===== config.mk =====
export PLATFORM = ihp-sg13g2
export DESIGN_NAME = frame_scheduler
export DESIGN_NICKNAME = d
export VERILOG_FILES = /design/src/rtl/frame_scheduler.sv
export SDC_FILE = /design/constraint.sdc
export NUM_CORES = 1
export LEC_CHECK = 0
export ABC_AREA = 0
export BUFFER_PORTS_ARGS = -buffer_cell sg13g2_buf_2
export CAP_MARGIN = 30
export CORE_ASPECT_RATIO = 0.7
export CORE_MARGIN = 17
export CORE_UTILIZATION = 44
export DETAILED_ROUTE_END_ITERATION = 16
export PLACE_DENSITY = 0.8
export RECOVER_POWER = 25
export SETUP_SLACK_MARGIN = 0.5
export SKIP_LAST_GASP = 1
export SLEW_MARGIN = 20
export SYNTH_ARGS = -nofsm -noshare
export SYNTH_HDL_FRONTEND = slang
export SYNTH_SLANG_ARGS = --single-unit

===== constraint.sdc =====
create_clock -name clk -period 1.7 [get_ports clk]
set_input_delay 0.34 -clock clk [delete_from_list [all_inputs] [get_ports clk]]
set_output_delay 0.34 -clock clk [all_outputs]
set_load 0.01 [all_outputs]

===== src/rtl/frame_scheduler.sv =====
// Round-robin frame scheduler: grants one requester a whole NUM_CHANNELS-byte frame,
// pads stalled frames after STALL_LIMIT idle cycles, and inserts a GAP_CYCLES idle gap.
module frame_scheduler #(
    parameter int          NUM_REQ      = 4,
    parameter int          NUM_CHANNELS = 16,
    parameter int          GAP_CYCLES   = 3,
    parameter int          STALL_LIMIT  = 64,
    parameter logic [7:0]  PAD_BYTE     = 8'h00,
    localparam int         IDW          = (NUM_REQ > 1) ? $clog2(NUM_REQ) : 1
) (
    input  logic                   clk,
    input  logic                   rst_n,
    input  logic [NUM_REQ-1:0]     req_valid,
    input  logic [8*NUM_REQ-1:0]   req_data,
    output logic [NUM_REQ-1:0]     req_ready,
    output logic [7:0]             ser_din,
    output logic                   ser_din_valid,
    output logic [IDW-1:0]         grant_id,
    output logic                   busy,
    output logic [15:0]            frame_count,
    output logic [7:0]             pad_count
);

    localparam int BW = $clog2(NUM_CHANNELS + 1);
    localparam int SW = $clog2(STALL_LIMIT);
    localparam int GW = $clog2(GAP_CYCLES + 1);

    localparam logic [BW-1:0]  LAST_BEAT = BW'(NUM_CHANNELS - 1);
    localparam logic [SW-1:0]  STALL_MAX = SW'(STALL_LIMIT - 1);
    localparam logic [GW-1:0]  GAP_LAST  = GW'(GAP_CYCLES - 1);
    localparam logic [IDW-1:0] LAST_ID   = IDW'(NUM_REQ - 1);
    localparam logic [IDW:0]   NREQ_EXT  = (IDW+1)'(NUM_REQ);

    typedef enum logic [1:0] {IDLE, STREAM, PAD, GAP} state_t;

    state_t         state_q, state_d;
    logic [IDW-1:0] rr_ptr_q, rr_ptr_d;
    logic [IDW-1:0] grant_q, grant_d;
    logic [BW-1:0]  beat_q, beat_d;
    logic [SW-1:0]  stall_q, stall_d;
    logic [GW-1:0]  gap_q, gap_d;
    logic [7:0]     din_q, din_d;
    logic           dvld_q, dvld_d;
    logic [15:0]    frame_count_q, frame_count_d;
    logic [7:0]     pad_count_q, pad_count_d;

    logic [IDW-1:0] pick_id;
    logic           pick_found;
    logic [IDW:0]   pick_sum;
    logic [IDW-1:0] pick_cand;
    logic [7:0]     sel_data;
    logic [IDW-1:0] rr_next;

    // First requester with valid high, searching upward from rr_ptr with wrap.
    always_comb begin
        pick_id    = rr_ptr_q;
        pick_found = 1'b0;
        pick_sum   = '0;
        pick_cand  = '0;
        for (int i = 0; i < NUM_REQ; i++) begin
            pick_sum = {1'b0, rr_ptr_q} + (IDW+1)'(i);
            if (pick_sum >= NREQ_EXT) begin
                pick_sum = pick_sum - NREQ_EXT;
            end
            pick_cand = pick_sum[IDW-1:0];
            if (!pick_found && req_valid[pick_cand]) begin
                pick_found = 1'b1;
                pick_id    = pick_cand;
            end
        end
    end

    assign sel_data = req_data[{grant_q, 3'b000} +: 8];
    assign rr_next  = (grant_q == LAST_ID) ? '0 : grant_q + IDW'(1);

    always_comb begin
        state_d       = state_q;
        rr_ptr_d      = rr_ptr_q;
        grant_d       = grant_q;
        beat_d        = beat_q;
        stall_d       = stall_q;
        gap_d         = gap_q;
        din_d         = din_q;
        dvld_d        = 1'b0;
        frame_count_d = frame_count_q;
        pad_count_d   = pad_count_q;
        req_ready     = '0;
        unique case (state_q)
            IDLE: begin
                if (pick_found) begin
                    grant_d = pick_id;
                    beat_d  = '0;
                    stall_d = '0;
                    state_d = STREAM;
                end
            end
            STREAM: begin
                req_ready[grant_q] = 1'b1;
                if (req_valid[grant_q]) begin
                    din_d   = sel_data;
                    dvld_d  = 1'b1;
                    beat_d  = beat_q + BW'(1);
                    stall_d = '0;
                    if (beat_q == LAST_BEAT) begin
                        state_d       = GAP;
                        gap_d         = '0;
                        frame_count_d = frame_count_q + 16'd1;
                        rr_ptr_d      = rr_next;
                    end
                end else if (stall_q == STALL_MAX) begin
                    state_d = PAD;
                end else begin
                    stall_d = stall_q + SW'(1);
                end
            end
            PAD: begin
                din_d  = PAD_BYTE;
                dvld_d = 1'b1;
                beat_d = beat_q + BW'(1);
                if (beat_q == LAST_BEAT) begin
                    state_d       = GAP;
                    gap_d         = '0;
                    frame_count_d = frame_count_q + 16'd1;
                    rr_ptr_d      = rr_next;
                    pad_count_d   = (pad_count_q == 8'hFF) ? pad_count_q : pad_count_q + 8'd1;
                end
            end
            GAP: begin
                if (gap_q == GAP_LAST) begin
                    state_d = IDLE;
                    gap_d   = '0;
                end else begin
                    gap_d = gap_q + GW'(1);
                end
            end
            default: state_d = IDLE;
        endcase
    end

    always_ff @(posedge clk or negedge rst_n) begin
        if (!rst_n) begin
            state_q       <= IDLE;
            rr_ptr_q      <= '0;
            grant_q       <= '0;
            beat_q        <= '0;
            stall_q       <= '0;
            gap_q         <= '0;
            din_q         <= '0;
            dvld_q        <= 1'b0;
            frame_count_q <= '0;
            pad_count_q   <= '0;
        end else begin
            state_q       <= state_d;
            rr_ptr_q      <= rr_ptr_d;
            grant_q       <= grant_d;
            beat_q        <= beat_d;
            stall_q       <= stall_d;
            gap_q         <= gap_d;
            din_q         <= din_d;
            dvld_q        <= dvld_d;
            frame_count_q <= frame_count_d;
            pad_count_q   <= pad_count_d;
        end
    end

    assign ser_din       = din_q;
    assign ser_din_valid = dvld_q;
    assign grant_id      = grant_q;
    assign busy          = (state_q != IDLE);
    assign frame_count   = frame_count_q;
    assign pad_count     = pad_count_q;

endmodule


Word-level counts from Yosys, hierarchy flattened
Index checks and enable logic that the tools add are counted.

cells by class
  add/subtract/negate cells = 13
  divide/modulo/power cells = 0
  equality and inequality tests = 13
  shifts and indexed selects = 1
  reductions and logical operators = 20
  magnitude comparators = 10
  bitwise gates (word level) = 1
  muxes and demuxes = 53
  $mul = 0

operator list
  operator                                                                      count
  2-bit two-way mux                                                             19
  16-bit two-way mux                                                            2
  16-bit case mux with 2 select lines                                           1
  32-bit by 6-bit indexed part select with 8-bit output                         1
  6-bit two-way mux                                                             3
  16-bit by 1-bit adder with 16-bit output, second input constant               1
  8-bit case mux with 2 select lines                                            1
  2-bit by 3-bit less-than comparator with 1-bit output, second input constant  5
  5-bit case mux with 3 select lines                                            1
  6-bit case mux with 2 select lines                                            1
  3-bit AND reduction                                                           4
  1-bit two-way mux                                                             11
  1-bit binary-select mux with 2-bit select                                     5
  5-bit two-way mux                                                             2
  3-bit greater-or-equal comparator, second input constant                      3
  8-bit by 1-bit adder with 8-bit output, second input constant                 1
  2-bit equality test, second input constant                                    4
  8-bit equality test, second input constant                                    1
  8-bit two-way mux                                                             1
  2-bit case mux with 4 select lines                                            1
  2-bit by 1-bit subtractor with 2-bit output, second input constant            4
  2-bit by 2-bit adder with 3-bit output, second input constant                 2
  6-bit by 1-bit adder with 6-bit output, second input constant                 1
  6-bit equality test, second input constant                                    1
  21 further kinds                                                              35

word-level totals
  output and inout port bits = 40
  flip-flop bits (word level) = 52
  logic and storage cells = 121
  memories = 0
  input port bits = 38
  bits in latches = 0
  memory bits (writable) = 0
  ROM bits = 0

Logic depth before layout (Yosys ltp)
Gate-level depths: netlist (run 1).

  word-level depth = 16
  depth in mapped cells = 8
  mapped depth without buffers = 6

Least setup slack after synthesis (run 1)
OpenSTA, ideal clock, no wires.

  path type = input to register
  from = input req_valid[1]
  to = register frame_count_q[12], in the netlist frame_count[12]
  path buffers = 1
  path slack = 404 ps
  setup time = 123 ps
  data arrival time = 1173 ps
  data required time = 1577 ps
  stages = 6
  path through = mux4_1 -> buf_8 -> a21oi_2 -> nor4_2 -> nand4_1 -> xnor2_1

on the way
  word-level cells in the longest chain between the ends = 4

RTL lines
  item                                       line  source
  start, declared                            13    input logic [NUM_REQ-1:0] req_valid,
  1-bit binary-select mux with 2-bit select  99    if (req_valid[grant_q]) begin
  1-bit two-way mux (implied by the code)    99
  2-bit inequality test (no source line)     n/a
  2-bit AND reduction (no source line)       n/a
  end signal, assigned                       161   frame_count_q <= frame_count_d;
  end, declared                              44    logic [15:0] frame_count_q, frame_count_d;

No other way between the ends. The select of a mux whose other input is x is not followed.
A chain may end at the register's enable or synchronous reset.

Worst setup path in the final report (run 1)
  from = register grant_q[1], in the netlist grant_id[1]
  to = register stall_q[2]

on the way
  word-level cells in the longest chain between the ends = 4
  elaborated cells between the ends (all ways) = 6
  those cells by class = eq/ne (1); mux (4); reduce/logical (1)

RTL lines
  item                                                                                        line  source
  start, declared                                                                             38    logic [IDW-1:0] grant_q, grant_d;
  start signal, assigned                                                                      155   grant_q <= grant_d;
  1-bit binary-select mux with 2-bit select *                                                 99
  1-bit two-way mux (implied by the code) *                                                   99
  3-bit inequality test (no source line) or 6-bit two-way mux (tied branches)                 n/a
  3-bit AND reduction (no source line) or 6-bit case mux with 2 select lines (tied branches)  n/a
  end signal, assigned                                                                        157   stall_q <= stall_d;
  end, declared                                                                               40    logic [SW-1:0] stall_q, stall_d;

Every way passes the cells marked *; elsewhere a longest branch is shown, timed or not. The select of a mux whose other input is x is not followed.

==> flow_metrics.tcl, run 1 <==
set metrics [dict create \
    postRouteAntennaNets 0 \
    gp_congestion 0.527 \
    die_h_um 122 \
    die_area_um2 19500 \
    setup_viol 0 \
    syn-num-nets 299 \
    die_w_um 160 \
    criticalPathCategory "flop to flop" \
    leakage_uw 0.298 \
    crit_fanout 5 \
    synth.avg_cell_area_um2 18.7 \
    drt_iter0_markers 148 \
    clk_pin_slew_worst_paths_ns 0.05 \
    status "finished, final reports clean" \
    insertion_delay_ns 0.23 \
    required_ns 1.80 \
    finalHoldViolations 0 \
    wl_per_cell_um 25.9 \
    cts_tree "built" \
    hold_class "flop to flop" \
    ys_types 31 \
    tns_ns 0 \
    reg2regPathDepth 7 \
    dp_slack_ns 0.238 \
    timing.fmax_ghz 0.810 \
    taps 0 \
    dr_total_vias 2447 \
    worstPathArrival_ns 1.33 \
    drive_above_1_share 0.330 \
    grt_use_total 0.0738 \
    p_per_area_nw_per_um2 637 \
    fin_crit_sh 0.726 \
    antenna_found_initial 0 \
    clock-sinks 52 \
    dr.pass1.iters 4 \
    fin_nets 445 \
    r2r_start "grant_id[1]" \
    ctsHoldBuffers 0 \
    r2r_slack_ns 0.46 \
    yosysSeqAreaShare 0.522 \
    area_growth_pct 30.1 \
    synth_area_leaders "dfrbpq_1 (52%), mux4_1 (7.0%), o21ai_1 (5.4%), xnor2_1 (5.4%), nand3_1 (3.3%)" \
    ys_top_cells_by_count "dfrbpq_1 (52), o21ai_1 (29), nand2_1 (19), nand3_1 (18), xnor2_1 (18)" \
    slew_headroom 0.871 \
    crit_path_end "stall_q[2]" \
    drv_fanout 0 \
    critPathCaptureType "flop" \
    syn_inst 261 \
    rsz0062_at_grt "yes" \
    post-synth-top-count-cell "dfrbpq_1" \
    r2r-end "stall_q[2]" \
    grt_max_degree 9 \
    yosys_warnings 1 \
    synth_top_area_frac 0.522 \
    port_buffers 77 \
    setup_ws_ns 0.465 \
    clock_path_buffers 2 \
    yosys_register_bits 52 \
    start_util 0.468 \
    peakVddDrop_mv 7.44 \
    synth_area_um2 4880 \
    finalCriticalPeriod_ns 1.24 \
    drcViolationCount 0 \
    first_global_vias 2406 \
    ios 78 \
    wl_um 10600 \
    fill_cells 526 \
    drv_slew 0 \
    cts_made_buffers 9 \
    antenna_cells 0 \
    grt-ovfl-total 0 \
    dp_hpwl_um 7850 \
    tightest_slew_ns 0.322 \
    maxCapViolations 0 \
    clockRootBuffer "buf_4" \
    rows 22 \
    cp-start-kind "flop" \
    htreeDepth 3 \
    fin_skew_ns 0.00828 \
    yosysTopAreaCell "dfrbpq_1" \
    grt_pass1_wl_um 16300 \
    yosys_most_used_dff "dfrbpq_1" \
    via_per_inst 5.98 \
    core_um2 10400 \
    crit_start "grant_id[1]" \
]
-- through the flow --
step	cells	utilization	hold slack, ns	total power (uW)	instance area, um^2
after detailed placement	350	0.540	0.281	3240	5630
after global placement	350	0.540	0.272	3190	5630
final	409	0.609	0.291	4040	6340
after CTS	387	0.584	0.294	3880	6080
after global routing	409	0.609	0.305	4240	6340
after floorplan	261	-	0.265	2900	4880
-- routing by layer --
layer	vias up	routed length (um)	global-route usage	part of all wire
Metal1	1270	-	-	-
Metal2	1100	5640	0.192	0.53
Metal3	77	4560	0.115	0.43
Metal4	0	401	0	0.038
Metal5	-	0	0	0
-- how the worst min path moves through the flow --
| stage | slack [ns] | cells past startpoint | end | startpoint |
|---|---|---|---|---|
| 2_1_floorplan | 0.26 | 2 | beat_q[3] | beat_q[3] |
| 4_1_cts | 0.29 | 2 | ser_din[6] | ser_din[6] |
| 3_5_place_dp | 0.28 | 1 | frame_count[15] | frame_count[15] |
| 5_1_grt | 0.31 | 2 | ser_din[6] | ser_din[6] |
| 6_report | 0.29 | 1 | frame_count[3] | frame_count[3] |
| 3_3_place_gp | 0.27 | 1 | frame_count[15] | frame_count[15] |
-- cell type report --
class                   instances  area (um^2)  area share
clock buffers                   9          131      0.0206
multi-input cells             183         2230       0.352
flip-flops and latches         52         2570       0.404
repair buffers                144         1290       0.204
clock inverters                 4         21.8     0.00343
inverters                      17         99.8      0.0157
-- power by group --
group | switching (uW) | internal (uW) | total, uW
Clock | 257 | 202 | 459
Combinational | 703 | 744 | 1450
Sequential | 117 | 2020 | 2130
-- cell families after synthesis --
family | Yosys count | synth area share
and+or+nand+nor | 98 | 0.186
buffers and inverters | 26 | 0.0398
xor gates and xnor gates | 24 | 0.0714
DFF | 52 | 0.522
AOI/OAI and AO/OA | 49 | 0.0989
muxes | 12 | 0.0815
-- what timing repair did --
| item | CTS | global route |
|---|---|---|
| resized for setup | 24 | 23 |
| setup endpoints to repair | 42 | 39 |
| pin swaps | 11 | 19 |
| setup buffers | 24 | 22 |
-- cells in the final DEF (no fill, tap or decap), types with 10 or more instances in the layout --
master	instances
inv_1	19
buf_1	52
o21ai_1	29
xnor2_1	18
buf_2	84
buf_4	13
nand2_1	15
nor2_1	12
dfrbpq_1	42
nand3_1	18
dfrbpq_2	10
-- flip-flops by register name (all words and copies together), names as in the netlist, 5 cells and up --
register and flops:
pad_count 8, stall_q 6, beat_q 5, frame_count 16, ser_din 8
-- worst max-delay path, cell delays in order, from the launching register on --
cell and delay (ns):
dfrbpq_2 0.21, mux4_1 0.27, buf_2 0.11, buf_2 0.08, nor4_2 0.12, a21o_2 0.18, o21ai_1 0.08, o21ai_1 0.05
Power figures use the tool's default switching activity.
==> run 2, diff against run 1 <==
- PLACE_DENSITY: 0.8 -> 0.83
- clock period: 1.7 -> 1 ns (I/O delays scaled with it)
==> flow_metrics.tcl, run 2 (synthesized netlist as in run 1, its figures left out) <==
set metrics [dict create \
    status "complete, but fails checks" \
    violations "negative setup slack" \
    clock_path_buffers 2 \
    antenna_found_initial 0 \
    grt_use_total 0.0820 \
    metal3_length_um 4990 \
    rows 22 \
    critPathCaptureType "flop" \
    cp-start-kind "flop" \
    clockRootBuffer "buf_4" \
    seqCellArea_um2 2600 \
    wl_metal4_um 790 \
    required_ns 1.10 \
    dr_total_vias 2885 \
    dr.pass1.iters 4 \
    timing.fmax_ghz 0.784 \
    max_stage_delay_ns 0.28 \
    cts_made_buffers 9 \
    dp_hpwl_um 8460 \
    grt_max_degree 9 \
    hold_class "input pin to asynchronous set/reset pin" \
    drt_iter0_markers 197 \
    peakVddDrop_mv 16.1 \
    fin_crit_sh 1.28 \
    gp_congestion 0.497 \
    drcViolationCount 0 \
    setup_ws_ns -0.276 \
    die_h_um 122 \
    fill_cells 413 \
    criticalPathCategory "flop to flop" \
    crit_buf_inv 2 \
    start_util 0.468 \
    crit_fanout 8 \
    fin_nets 517 \
    slew_headroom 0.908 \
    setup_viol 53 \
    postRouteAntennaNets 0 \
    largest_reg_flops 16 \
    worstPathArrival_ns 1.38 \
    finalCriticalPeriod_ns 1.28 \
    final_cells 484 \
    leakage_uw 0.256 \
    grt-ovfl-total 0 \
    cts_tree "built" \
    taps 0 \
    tightest_slew_ns 0.230 \
    insertion_delay_ns 0.23 \
    drv_slew 0 \
    core_um2 10400 \
    final_cell_mix "buf_1 (92), buf_2 (84), buf_8 (40), dfrbpq_2 (30), o21ai_1 (29)" \
    multi_input_area_um2 2310 \
    grt_pass1_wl_um 18200 \
    die_w_um 160 \
    drive_above_1_share 0.426 \
    port_buffers 77 \
    post-route-util 0.728 \
    maxCapViolations 0 \
    drv_fanout 0 \
    worstPathCellList "mux4_1 -> buf_1 -> buf_8 -> nor4_2 -> a21o_2 -> o21ai_1 -> o21ai_1" \
    cp_slowest_cell "mux4_1" \
    antenna_cells 0 \
    die_area_um2 19500 \
    p_per_area_nw_per_um2 987 \
    clk_pin_slew_worst_paths_ns 0.05 \
    fin_skew_ns 0.00584 \
    routedLengthmetal2_um 7380 \
    clock-sinks 52 \
    place_inst 404 \
    first_global_vias 2752 \
    crit_path_frequent_cell "o21ai_1" \
    area_growth_pct 55.5 \
    critical-path-top-delay-family "compound AO/OA/AOI/OAI gates" \
    finalHoldViolations 0 \
    rsz0062_at_grt "yes" \
    via_per_inst 5.96 \
    wl_um 13200 \
    htreeDepth 3 \
    ctsHoldBuffers 0 \
    ios 78 \
    wl_per_cell_um 27.3 \
    final_common_cell "buf_1" \
]
## run 2: cell types whose count changed in the layout (fill, tap and decap cells not counted), sizes merged
cell  previous run  this run
buf            153       228
## run 2: through the flow
stage | setup WS (ns) | power (uW) | hold slack (ns) | instance area [um^2] | TNS, ns
4_1_cts | -0.198 | 7030 | 0.182 | 7210 | -6.25
6_report | -0.276 | 7490 | 0.287 | 7580 | -9.53
5_1_grt | -0.350 | 7830 | 0.279 | 7580 | -13.35
2_1_floorplan | -0.225 | 5150 | 0.265 | 5030 | -3.93
3_3_place_gp | -0.206 | 5660 | 0.272 | 6150 | -5.78
3_5_place_dp | -0.273 | 5760 | 0.283 | 6150 | -8.00
## run 2: where the power goes
part,total (uW),switching (uW),internal (uW)
Sequential,3620,180,3440
Clock,848,470,378
Combinational,3020,1410,1620
## run 2: path summary, 6_finish.rpt
| check | to | cells past startpoint | start | slack (ns) |
|---|---|---|---|---|
| worst min register to register | ser_din[3] | 2 | ser_din[3] | 0.30 |
| worst min-delay path | gap_q[0] | 1 | rst_n | 0.29 |
| worst max register to register | stall_q[1] | 7 | grant_id[1] | -0.28 |
| worst max-delay path | stall_q[1] | 7 | grant_id[1] | -0.28 |
| max in group asynchronous | pad_count[1] | 3 | rst_n | 0.19 |
| min in group clk | ser_din[3] | 2 | ser_din[3] | 0.30 |
## run 2: metal layers
metal / vias to the layer above / global-route usage / part of all wire
Metal1: 1419 / - / -
Metal2: 1339 / 0.225 / 0.56
Metal3: 122 / 0.119 / 0.38
Metal5: - / 0 / 0.0053
Metal4: 5 / 0 / 0.060
## run 2: layout make-up
| type | count | area share |
|---|---|---|
| Clock buffer | 12 | 0.0201 |
| Clock inverter | 4 | 0.00287 |
| Inverter | 17 | 0.0136 |
| Multi-Input combinational cell | 183 | 0.304 |
| Sequential cell | 52 | 0.343 |
| Timing Repair Buffer | 216 | 0.316 |
## run 2: what timing repair did
action | CTS | global route
pin swaps | 24 | 28
gates resized for setup | 105 | 33
gates cloned | 0 | 0
setup buffers | 36 | 28
endpoints found under the setup margin | 114 | 92
